File: config.mk
export PLATFORM = ihp-sg13g2
export DESIGN_NAME = sgr_encoder
export DESIGN_NICKNAME = d
export VERILOG_FILES = /design/src/rtl/sgr_encoder.sv
export SDC_FILE = /design/constraint.sdc
export NUM_CORES = 1
export LEC_CHECK = 0
export BUFFER_PORTS_ARGS = -buffer_cell sg13g2_buf_2
export CORE_UTILIZATION = 33
export CTS_BUF_LIST = sg13g2_buf_8
export CTS_CLUSTER_DIAMETER = 60
export DETAILED_ROUTE_END_ITERATION = 12
export PLACE_DENSITY = 0.57
export SYNTH_ARGS = -nofsm -noshare
export SYNTH_HDL_FRONTEND = slang
export SYNTH_SLANG_ARGS = --single-unit
File: constraint.sdc
create_clock -name clk -period 1.4 [get_ports clk]
set_input_delay 0.28 -clock clk [delete_from_list [all_inputs] [get_ports clk]]
set_output_delay 0.28 -clock clk [all_outputs]
set_load 0.005 [all_outputs]
File: src/rtl/sgr_encoder.sv
// sgr_encoder: serialises a graphics-state snapshot (fg/bg RGB333 plus four
// effect bits) as an ANSI SGR escape sequence, one byte per transfer on a
// valid/ready byte stream.
//
// state     | meaning
// ----------+--------------------------------------------------------------
// IDLE      | waiting for start
// ESC       | emitting 8'h1B
// LBR       | emitting '['
// ZERO      | emitting '0' (reset-all attribute)
// ATTR      | emitting ";<n>" for each set effect flag (attr_pos selects char)
// HDR       | emitting ";38;2" (fg) or ";48;2" (bg), hdr_idx selects char
// COMP_SEMI | emitting ';' before a colour component
// COMP_D2   | emitting hundreds digit
// COMP_D1   | emitting tens digit
// COMP_D0   | emitting units digit
// TERM      | emitting 'm'
// FIN       | done pulse; a start here is accepted
`timescale 1ns/1ps
module sgr_encoder #(
    parameter logic [8:0] DEFAULT_FG = 9'h16D,
    parameter logic [8:0] DEFAULT_BG = 9'h000
) (
    input  logic       clk,
    input  logic       rst,
    input  logic       start,
    input  logic [8:0] fg,
    input  logic [8:0] bg,
    input  logic       underline,
    input  logic       blink,
    input  logic       negative,
    input  logic       bright,
    output logic [7:0] out_data,
    output logic       out_valid,
    input  logic       out_ready,
    output logic       busy,
    output logic       done
);

    typedef enum logic [3:0] {
        IDLE, ESC, LBR, ZERO, ATTR, HDR, COMP_SEMI,
        COMP_D2, COMP_D1, COMP_D0, TERM, FIN
    } state_t;

    state_t     state, state_nxt;
    logic [8:0] snap_fg, snap_bg;
    // [0]=bright [1]=underline [2]=blink [3]=negative, i.e. emission order
    logic [3:0] snap_flags;
    logic [1:0] flag_idx, flag_idx_nxt;
    logic       attr_pos, attr_pos_nxt;
    logic [2:0] hdr_idx, hdr_idx_nxt;
    logic       blk_bg, blk_bg_nxt;
    logic [1:0] comp_idx, comp_idx_nxt;

    logic       accept;
    logic       xfer;
    logic       fg_custom, bg_custom;
    logic       flag_found;
    logic [1:0] flag_next;
    state_t     sec_state;
    logic       sec_blk;
    logic [8:0] comp_col;
    logic [2:0] comp_c;
    logic [7:0] comp_v;
    logic [1:0] hund;
    logic [7:0] rem;
    logic [3:0] tens;
    logic [7:0] tens_sub;
    logic [3:0] units;
    logic [7:0] hdr_char;
    logic [7:0] flag_char;

    assign accept    = start && ((state == IDLE) || (state == FIN));
    assign xfer      = out_valid && out_ready;
    assign fg_custom = (snap_fg != DEFAULT_FG);
    assign bg_custom = (snap_bg != DEFAULT_BG);

    // Next set effect flag: from index 0 when leaving ZERO, otherwise above the current one
    always_comb begin
        flag_found = 1'b0;
        flag_next  = 2'd0;
        for (int k = 3; k >= 0; k--) begin
            if (snap_flags[k] && ((state == ZERO) || (3'(k) > {1'b0, flag_idx}))) begin
                flag_found = 1'b1;
                flag_next  = 2'(k);
            end
        end
    end

    // Where the stream goes once the effect flags are exhausted
    always_comb begin
        sec_state = TERM;
        sec_blk   = 1'b0;
        if (fg_custom) begin
            sec_state = HDR;
            sec_blk   = 1'b0;
        end else if (bg_custom) begin
            sec_state = HDR;
            sec_blk   = 1'b1;
        end
    end

    // Current colour component expanded to 8 bits and split into decimal digits
    always_comb begin
        comp_col = blk_bg ? snap_bg : snap_fg;
        case (comp_idx)
            2'd0:    comp_c = comp_col[8:6];
            2'd1:    comp_c = comp_col[5:3];
            default: comp_c = comp_col[2:0];
        endcase
        comp_v = {comp_c, comp_c, comp_c[2:1]};
        if (comp_v >= 8'd200) begin
            hund = 2'd2;
            rem  = comp_v - 8'd200;
        end else if (comp_v >= 8'd100) begin
            hund = 2'd1;
            rem  = comp_v - 8'd100;
        end else begin
            hund = 2'd0;
            rem  = comp_v;
        end
        tens     = 4'd0;
        tens_sub = 8'd0;
        for (int k = 1; k < 10; k++) begin
            if (rem >= 8'(k * 10)) begin
                tens     = 4'(k);
                tens_sub = 8'(k * 10);
            end
        end
        units = 4'(rem - tens_sub);
    end

    // Character lookups for the colour header and the effect codes
    always_comb begin
        case (hdr_idx)
            3'd0:    hdr_char = 8'h3B;
            3'd1:    hdr_char = blk_bg ? 8'h34 : 8'h33;
            3'd2:    hdr_char = 8'h38;
            3'd3:    hdr_char = 8'h3B;
            default: hdr_char = 8'h32;
        endcase
        case (flag_idx)
            2'd0:    flag_char = 8'h31;
            2'd1:    flag_char = 8'h34;
            2'd2:    flag_char = 8'h35;
            default: flag_char = 8'h37;
        endcase
    end

    // Next-state and stream outputs; every state advances only on a transfer
    always_comb begin
        state_nxt    = state;
        flag_idx_nxt = flag_idx;
        attr_pos_nxt = attr_pos;
        hdr_idx_nxt  = hdr_idx;
        blk_bg_nxt   = blk_bg;
        comp_idx_nxt = comp_idx;
        out_valid    = 1'b0;
        out_data     = 8'h00;
        busy         = 1'b0;
        done         = 1'b0;
        case (state)
            IDLE: begin
                if (start) state_nxt = ESC;
            end
            ESC: begin
                out_valid = 1'b1;
                busy      = 1'b1;
                out_data  = 8'h1B;
                if (xfer) state_nxt = LBR;
            end
            LBR: begin
                out_valid = 1'b1;
                busy      = 1'b1;
                out_data  = 8'h5B;
                if (xfer) state_nxt = ZERO;
            end
            ZERO: begin
                out_valid = 1'b1;
                busy      = 1'b1;
                out_data  = 8'h30;
                if (xfer) begin
                    if (flag_found) begin
                        state_nxt    = ATTR;
                        flag_idx_nxt = flag_next;
                        attr_pos_nxt = 1'b0;
                    end else begin
                        state_nxt   = sec_state;
                        blk_bg_nxt  = sec_blk;
                        hdr_idx_nxt = 3'd0;
                    end
                end
            end
            ATTR: begin
                out_valid = 1'b1;
                busy      = 1'b1;
                out_data  = attr_pos ? flag_char : 8'h3B;
                if (xfer) begin
                    if (!attr_pos) begin
                        attr_pos_nxt = 1'b1;
                    end else if (flag_found) begin
                        flag_idx_nxt = flag_next;
                        attr_pos_nxt = 1'b0;
                    end else begin
                        state_nxt   = sec_state;
                        blk_bg_nxt  = sec_blk;
                        hdr_idx_nxt = 3'd0;
                    end
                end
            end
            HDR: begin
                out_valid = 1'b1;
                busy      = 1'b1;
                out_data  = hdr_char;
                if (xfer) begin
                    if (hdr_idx == 3'd4) begin
                        state_nxt    = COMP_SEMI;
                        comp_idx_nxt = 2'd0;
                    end else begin
                        hdr_idx_nxt = hdr_idx + 3'd1;
                    end
                end
            end
            COMP_SEMI: begin
                out_valid = 1'b1;
                busy      = 1'b1;
                out_data  = 8'h3B;
                if (xfer) begin
                    if (hund != 2'd0)      state_nxt = COMP_D2;
                    else if (tens != 4'd0) state_nxt = COMP_D1;
                    else                   state_nxt = COMP_D0;
                end
            end
            COMP_D2: begin
                out_valid = 1'b1;
                busy      = 1'b1;
                out_data  = 8'h30 + {6'd0, hund};
                if (xfer) state_nxt = COMP_D1;
            end
            COMP_D1: begin
                out_valid = 1'b1;
                busy      = 1'b1;
                out_data  = 8'h30 + {4'd0, tens};
                if (xfer) state_nxt = COMP_D0;
            end
            COMP_D0: begin
                out_valid = 1'b1;
                busy      = 1'b1;
                out_data  = 8'h30 + {4'd0, units};
                if (xfer) begin
                    if (comp_idx != 2'd2) begin
                        state_nxt    = COMP_SEMI;
                        comp_idx_nxt = comp_idx + 2'd1;
                    end else if (!blk_bg && bg_custom) begin
                        state_nxt   = HDR;
                        blk_bg_nxt  = 1'b1;
                        hdr_idx_nxt = 3'd0;
                    end else begin
                        state_nxt = TERM;
                    end
                end
            end
            TERM: begin
                out_valid = 1'b1;
                busy      = 1'b1;
                out_data  = 8'h6D;
                if (xfer) state_nxt = FIN;
            end
            FIN: begin
                done      = 1'b1;
                state_nxt = start ? ESC : IDLE;
            end
            default: state_nxt = IDLE;
        endcase
    end

    // State, walk indices and the input snapshot
    always_ff @(posedge clk or posedge rst) begin
        if (rst) begin
            state      <= IDLE;
            snap_fg    <= 9'd0;
            snap_bg    <= 9'd0;
            snap_flags <= 4'd0;
            flag_idx   <= 2'd0;
            attr_pos   <= 1'b0;
            hdr_idx    <= 3'd0;
            blk_bg     <= 1'b0;
            comp_idx   <= 2'd0;
        end else begin
            state    <= state_nxt;
            flag_idx <= flag_idx_nxt;
            attr_pos <= attr_pos_nxt;
            hdr_idx  <= hdr_idx_nxt;
            blk_bg   <= blk_bg_nxt;
            comp_idx <= comp_idx_nxt;
            if (accept) begin
                snap_fg    <= fg;
                snap_bg    <= bg;
                snap_flags <= {negative, blink, underline, bright};
            end
        end
    end

endmodule

* After elaboration in Yosys (flattened, before gate mapping)
Index checks and enable logic that the tools add are counted.
** Word-level totals
- Flip-flop bits (word level) :: 35
- Bits in latches :: 0
- Bits in writable memories :: 0
- ROM bits :: 0
- Output and inout port bits :: 11
- Word-level logic and storage cells :: 199
- Memories kept :: 0
** Cells by class
- $add $sub $neg :: 8
- Multiply operators :: 0
- Div/mod/pow operators :: 0
- $lt $le $gt $ge :: 14
- Equal/unequal tests :: 39
- Shifts and indexed selects :: 0
- Muxes and demuxes :: 98
- Bitwise gates (word level) :: 0
- Reduce and logical (&&, ||, !) cells :: 31
** Operators by type and width (count)
- two-way mux 4 bit :: 37
- one-hot mux 8 bit (10 select lines) :: 1
- one-hot mux 4 bit (12 select lines) :: 1
- inequality test 2 bit (second input constant) :: 20
- greater-or-equal comparator 8 x 7 -> 1 bit (second input constant) :: 4
- two-way mux 3 bit :: 10
- two-way mux 2 bit :: 13
- greater-or-equal comparator 8 x 6 -> 1 bit (second input constant) :: 3
- two-way mux 1 bit :: 24
- two-way mux 8 bit :: 3
- == test 4 x 3 -> 1 bit (second input constant) :: 4
- == test 4 bit (second input constant) :: 4
- greater-or-equal comparator 8 x 5 -> 1 bit (second input constant) :: 2
- adder 6 x 4 -> 7 bit (first input constant) :: 2
- AND reduction 14 bit :: 1
- one-hot mux 3 bit (4 select lines) :: 1
- one-hot mux 4 bit (3 select lines) :: 1
- OR reduction 10 bit :: 1
- two-way mux 9 bit :: 1
- inequality test 9 bit (second input constant) :: 1
- one-hot mux 3 bit (3 select lines) :: 1
- AND reduction 9 bit :: 1
- nonzero test 9 bit :: 1
- == test 4 x 2 -> 1 bit (second input constant) :: 2
- other kinds (33) :: 51

* Longest topological paths before layout
Gate-level depths: netlist of the first run.
- Depth after elaboration :: 20
- Depth in mapped cells :: 9
- Gate-level depth less buffers :: 7

* Worst setup path after synthesis of the first run
OpenSTA, ideal clock, no wires.
- Path type :: reg2out
- Start point :: register blk_bg
- End point :: output port out_data[0]
- Arrival :: 1.056 ns
- Required time :: 1.120 ns
- Slack :: 0.064 ns
- Stages on the path, launching flop included :: 10
- Cells stage by stage :: dfrbpq_1 -> buf_2 -> nand2_1 -> nand3_1 -> and3_1 -> buf_1 -> and2_1 -> a21oi_1 -> o21ai_1 -> nand4_1
** Between the ends
- Longest elaborated chain between the ends :: 17
- Elaborated cells between the ends (all ways) :: 43
- Those cells by class :: add/sub: 6; order compare: 11; mux: 26
** Ends and longest elaborated chain
- start: declaration :: line 52 : logic blk_bg, blk_bg_nxt;
- start signal: assignment :: line 294 : blk_bg <= blk_bg_nxt;
- two-way mux 9 bit :: line 105 : comp_col = blk_bg ? snap_bg : snap_fg;
- one-hot mux 3 bit (2 select lines) :: line 106 : case (comp_idx)
- subtractor 8 x 7 -> 8 bit or greater-or-equal comparator 8 x 7 -> 1 bit (tied branches) :: line 117, 115
- two-way mux 8 bit :: line 115 : end else if (comp_v >= 8'd100) begin
- two-way mux 8 bit :: line 112 : if (comp_v >= 8'd200) begin
- greater-or-equal comparator 8 x 5 -> 1 bit or greater-or-equal comparator 8 x 4 -> 1 bit (tied branches) :: line 125 : if (rem >= 8'(k * 10)) begin
- two-way mux 4 bit or two-way mux 1 bit (tied branches) :: line 125
- two-way mux 4 bit (7 in a row) :: line 125
- subtractor 4 bit or two-way mux 4 bit (tied branches) :: line 130, 125
- adder 6 x 4 -> 7 bit, on equally long branches :: line 249, 243
- one-hot mux 8 bit (10 select lines) * :: line 162 : case (state)
- end: declaration :: line 33 : output logic [7:0] out_data,
Every way passes the cells marked *; elsewhere a longest branch is shown, timed or not.

* Final worst setup path of the first run
- Start point :: register blk_bg
- End point :: output port out_data[2]
** Between the ends
- Longest elaborated chain between the ends :: 18
- Elaborated cells between the ends (all ways) :: 44
- Those cells by class :: add/sub: 6; order compare: 11; mux: 27
** Ends and longest elaborated chain
- two-way mux 9 bit :: line 105
- one-hot mux 3 bit (2 select lines) :: line 106
- subtractor 8 x 7 -> 8 bit or greater-or-equal comparator 8 x 7 -> 1 bit (tied branches) :: line 117, 115
- two-way mux 8 bit :: line 115
- two-way mux 8 bit :: line 112
- greater-or-equal comparator 8 x 4 -> 1 bit :: line 125
- two-way mux 4 bit (9 in a row) :: line 125
- subtractor 4 bit :: line 130 : units = 4'(rem - tens_sub);
- adder 6 x 4 -> 7 bit :: line 249 : out_data = 8'h30 + {4'd0, units};
- one-hot mux 8 bit (10 select lines) * :: line 162
Marks and branches as above.

==> impl_results.md, run 1 <==
- First-pass GRT wire length: 16000 um
- Cell Count, Final, Fillers Out: 430
- Worst setup margin: -0.150 ns
- Cells after DPL: 393
- Pwr per Cell Area: 1050 mW/mm^2
- Total power: 6.07 mW
- Setup CP Type: flop to output port
- Pre-CTS setup slack: -0.0559 ns
- Number of well taps: 0
- FF-to-FF End: state[3]
- Synth top area share: 38.4%
- Max_cap viols: 0
- CP peak stage delay: 0.20 ns
- Fmax: 645 MHz
- Clock transition at path regs: 0.03 ns
- Final nets: 453
- Post-route DRC: 0
- Vias in the first global route: 2622
- Leakage: 482 nW
- Main synth FF type: dfrbpq_1
- Status: finished, violations left
- Netlist Area Pre-Place: 0.00446 mm^2
- I/O pin cnt: 37
- Mean Syn Cell Area: 14.6 um^2
- IO buf count: 35
- GRT overflow: 0
- # setup viols final: 6
- Hold Vio Cnt, Final: 0
- N_diodes: 0
- Unrepaired setup endpoints after global routing: yes
- CTS Hold Bufs: 0
- Worst path buffer plus inverter count: 3
- Top cell type by total area after synthesis: dfrbpq_1
- Drt first pass iters: 4
- Syn_nets: 331
- Worst Hold Margin: 0.297 ns
- Pins over their fanout limit: 0
- FF-to-FF path depth: 11
- Cell count along the critical path: 10
- Crit-path max FO: 4
- Worst Path Required: 1.12 ns
- Failing checks: negative setup slack
- CP endpoint kind: output port
- Min-delay worst type: primary input to flop
- Iter 0 DRT Violations: 198
- Final Slew Violations: 0
- Critical Path, Cell by Cell: buf_2 > nand2b_1 > nand3_1 > and3_2 > buf_8 > xnor2_1 > a21oi_1 > a21oi_1 > nand2b_1 > buf_2
- CTS Buf Count: 9
- Dpl hpwl: 7870 um
- Fin Clk Skew: 0.00263 ns
- Share of layout cells above drive strength 1: 23.0%
- Worst VDD drop: 14.8 mV
- GRT Total Usage: 5.93%
- Clk root buf: buf_8
- Cell count after synthesis: 305
- Worst Setup SP: blk_bg
- Initial Utilization: 34.0%
- CTS tree: built
- H-tree levels: 3
- Drt total wl: 9930 um
- Cell area after placement: 0.00517 mm^2
- Die height: 151 um
- Slew at the pin with the worst max-slew slack: 0.252 ns
- Worst skew pair latency: 0.17 ns
- Vias per cell: 5.93
- WL/cell: 23.1 um
- Core area: 0.0131 mm^2
- Routed via count: 2549
- CP Capture Point: out_data[2]
- Reg2Reg Launch Point: blk_bg
- Synth warn: 1
- Maximum number of pins on one net before global-route repair: 9
- Max_slew headroom: 89.9%
- Synth top cells by count: dfrbpq_1, nand2_1, o21ai_1, mux2_1
- Cell variety after synth: 34
- #FFs+latches synth: 35
- Post-route ant nets: 0
- Crit share post-route: 111%
- Post-route minimum period: 1.55 ns
- Clock buffer depth: 2
- Chip width: 151 um
- Synth area leaders: dfrbpq_1, mux2_1, o21ai_1
- Die ar.: 0.0229 mm^2
- Sequential area share after synthesis: 38.4%
- Crit path arrival time: 1.27 ns
- Startpoint Class: flop
- Post-route cell area: 0.00576 mm^2
- Cell Rows: 30
- Initial antenna violation count: 0
- Slowest-stage cell, CP: dfrbpq_2
- Final GP Congestion: 0.480
- Syn-to-layout area delta: 29.1%
- Top delay family on crit path: simple AND/OR/NAND/NOR gates
- Clock sinks: 35
- Flop-to-flop setup slack: -0.04 ns
==> per-stage QoR <==
step	TNS [ns]	utilization (%)
after global placement	-0.0144	39.4
final	-0.585	43.9
after detailed placement	-0.125	39.4
after global routing	-1.35	43.9
after floorplan	0	-
after CTS	-0.539	42.7
==> layer usage <==
| metal | GRT usage, % | vias up | wire [um] |
|---|---|---|---|
| Metal3 | 9.81 | 32 | 4570 |
| Metal2 | 14.5 | 1161 | 5240 |
| Metal1 | - | 1354 | - |
| Metal5 | 0 | - | 6 |
| Metal4 | 0 | 2 | 120 |
==> flip-flops by register name, summed over array words and instances, names as in the netlist <==
| signal | count |
|---|---|
| snap_flags | 4 |
| snap_fg | 9 |
| comp_idx | 2 |
| state | 4 |
| blk_bg | 1 |
| attr_pos | 1 |
| flag_idx | 2 |
| snap_bg | 9 |
| hdr_idx | 3 |
==> how the worst min path moves through the flow <==
stage	start	to	slack, ns	depth (start not counted)
2_1_floorplan	attr_pos	attr_pos	0.29	2
3_3_place_gp	snap_flags[0]	snap_flags[0]	0.33	1
3_5_place_dp	snap_flags[0]	snap_flags[0]	0.32	1
4_1_cts	bg[1]	snap_bg[1]	0.29	2
5_1_grt	fg[5]	snap_fg[5]	0.28	2
6_report	bg[1]	snap_bg[1]	0.30	2
==> final cells by class <==
cell class / count / area, um^2
tie: 1 / 7.26
clock inverter: 5 / 27.2
multi-input combinational: 237 / 2560
sequential: 35 / 1730
clock buffer: 9 / 212
inverter: 16 / 94.3
fill: 864 / 7360
timing repair buffer: 127 / 1130
==> cell families (layout without fill, tap and decap cells) <==
family          after synthesis  count (layout)  share of synthesized area (%)
buf+inv                      32             157                           5.73
xor+xnor                      3               3                          0.976
compound gates               61              61                           13.2
simple gates                143             143                           28.9
flops                        35              35                           38.4
mux                          30              30                           12.6
other cells                   1               1                          0.163
==> where the power goes <==
part / total, mW / internal [mW] / switching [mW]
clock: 0.768 / 0.482 / 0.286
sequential: 2.31 / 2.00 / 0.310
combinational: 2.99 / 1.58 / 1.41
total: 6.07 / 4.07 / 2.00
==> placed cells by master, fill, tap and decap left out, drive strengths merged <==
cell type / Yosys / routed
buf: 16 / 136
nand2: 35 / 35
dfrbpq: 35 / 35
o21ai: 30 / 30
mux2: 29 / 29
nor2: 23 / 23
nand3: 22 / 22
inv: 16 / 21
a21oi: 18 / 18
nand2b: 16 / 16
nor2b: 11 / 11
nand4: 8 / 8
a22oi: 7 / 7
nor4: 7 / 7
a21o: 5 / 5
and2: 5 / 5
nor3: 4 / 4
nand3b: 3 / 3
or4: 3 / 3
or3: 2 / 2
xnor2: 2 / 2
and3: 2 / 2
and4: 1 / 1
mux4: 1 / 1
or2: 1 / 1
a221oi: 1 / 1
xor2: 1 / 1
tielo: 1 / 1
==> timing repair <==
action	CTS	global route
hold endpoints to repair	0	0
pin swaps	14	16
endpoints found under the setup margin	11	19
setup buffers	12	11
resized for setup	20	19
No activity file was read; power rests on OpenSTA's default activity.
==> inputs of run 2 (changes only) <==
Settings changed: CTS_CLUSTER_DIAMETER 60 to default, PLACE_DENSITY 0.57 to default, PLACE_DENSITY_LB_ADDON from default to 0.25.
==> run 2 against run 1 <==
  * Flip-flop and latch count stayed put
  * Worst setup slack got worse by 0.026 ns
  * Design area fell by 0.47%
  * Critical path type unchanged
  * Sequential share of layout area increased by 0.14 points
  * Register-to-register slack about the same
  * Die area stayed put
  * The flow still finishes with violations (negative setup slack)
  * Non-clock buffer count shrank 8
  * Critical endpoint unchanged
  * Global-route usage about the same
  * Wire length up 0.79%
  * Clock power up 0.5%
  * Highest routed layer is now Metal4
  * Maximum frequency shrank 1.6%
==> impl_results.md, run 2 (synthesis gave the netlist of run 1 again) <==
- Status: finished, violations left
- Failing checks: negative setup slack
- Crit path arrival time: 1.30 ns
- Min-delay worst type: primary input to flop
- Hold Vio Cnt, Final: 0
- Worst setup margin: -0.175 ns
- CTS Hold Bufs: 0
- Post-route cell area: 0.00574 mm^2
- Final Slew Violations: 0
- Fmax: 635 MHz
- H-tree levels: 3
- Clock transition at path regs: 0.03 ns
- # setup viols final: 7
- CP Capture Point: out_data[2]
- N_diodes: 0
- Post-route DRC: 0
- CP endpoint kind: output port
- Worst VDD drop: 10.6 mV
- Total power: 6.11 mW
- Post-route ant nets: 0
- Share of layout cells above drive strength 1: 23.9%
- Startpoint Class: flop
- Final GP Congestion: 0.485
- Leakage: 489 nW
- Clock sinks: 35
- FF-to-FF End: state[3]
- Initial antenna violation count: 0
- Cell area after placement: 0.00514 mm^2
- Setup CP Type: flop to output port
- Routed via count: 2591
- Vias in the first global route: 2687
- Pre-CTS setup slack: -0.0384 ns
- FF-to-FF path depth: 11
- Fin Clk Skew: 0.00258 ns
- Syn-to-layout area delta: 28.5%
- Die height: 151 um
- Core area: 0.0131 mm^2
- Reg2Reg Launch Point: blk_bg
- GRT overflow: 0
- Pins over their fanout limit: 0
- Initial Utilization: 34.0%
- First-pass GRT wire length: 15900 um
- Crit share post-route: 113%
- Unrepaired setup endpoints after global routing: yes
- Max_cap viols: 0
- Most frequent cells in the layout: buf_1, buf_2, nand2_1
- Drt first pass iters: 4
- Post-route minimum period: 1.58 ns
- Number of well taps: 0
- Final nets: 445
- I/O pin cnt: 37
- Drt total wl: 10000 um
- CTS tree: built
- Iter 0 DRT Violations: 131
- WL/cell: 23.7 um
- Crit-path max FO: 6
- Dpl hpwl: 7740 um
- IO buf count: 35
- Cell Rows: 30
- Die ar.: 0.0229 mm^2
- Worst Hold Margin: 0.297 ns
- Pwr per Cell Area: 1070 mW/mm^2
- Worst Path Required: 1.12 ns
- GRT Total Usage: 5.93%
- CTS Buf Count: 9
- Chip width: 151 um
- Clock buffer depth: 2
- Clk root buf: buf_8
- Maximum number of pins on one net before global-route repair: 9
- Max_slew headroom: 89.0%
- Fin Setup TNS: -0.733 ns
- Flop-to-flop setup slack: -0.05 ns
- Worst Setup SP: comp_idx[0]
- Commonest non-fill, non-tap cell in the layout: buf_1
- Largest regs: snap_bg: 9 flops, snap_fg: 9 flops
- Worst skew pair latency: 0.17 ns
- Slew at the pin with the worst max-slew slack: 0.276 ns
- Vias per cell: 6.14
-- run 2: changes by cell type in the layout (fill, tap and decap cells not counted), sizes merged --
cell  change
buf       -8
-- run 2: where the power goes --
part	internal, mW	switching [mW]
clock network	0.482	0.290
logic	1.58	1.48
registers	2.00	0.277
-- run 2: critical path, cell delays in order, from the launching register on --
cell,delay (ns)
dfrbpq_2,0.21
mux2_1,0.18
mux4_1,0.23
buf_2,0.11
inv_4,0.05
nor3_1,0.04
nor2_1,0.07
a21oi_2,0.06
nand2b_1,0.09
buf_2,0.09
-- run 2: cell type report --
type                       instances  area (um^2)
fill                             844         7380
inverter                          16         94.3
clock buffer                       9          212
clock inverter                     5         27.2
sequential                        35         1730
multi-input combinational        237         2570
timing repair buffer             119         1100
tie                                1         7.26
-- run 2: what timing repair did --
action / CTS / global route
gates resized for setup: 17 / 26
endpoints found under the setup margin: 14 / 24
pin swaps: 6 / 19
setup buffers: 10 / 11
-- run 2: through the flow --
stage	utilization (%)	instances
6_report	43.7	422
5_1_grt	43.7	422
4_1_cts	42.0	411
3_5_place_dp	39.2	387
3_3_place_gp	39.2	387
2_1_floorplan	-	305
-- run 2: layer usage --
metal	routed length [um]	vias up	global-route usage, %	share of wire (%)
Metal5	0	-	0	0
Metal4	437	0	0.0197	4.4
Metal3	4500	76	9.66	45
Metal2	5070	1183	14.6	51
Metal1	-	1332	-	-
-- run 2: how the worst min path moves through the flow --
stage / start / end / cells after the start
3_3_place_gp: snap_flags[0] / snap_flags[0] / 1
5_1_grt: fg[2] / snap_fg[2] / 2
6_report: bg[2] / snap_bg[2] / 2
3_5_place_dp: snap_flags[2] / snap_flags[2] / 1
4_1_cts: bright / snap_flags[0] / 2
2_1_floorplan: attr_pos / attr_pos / 2
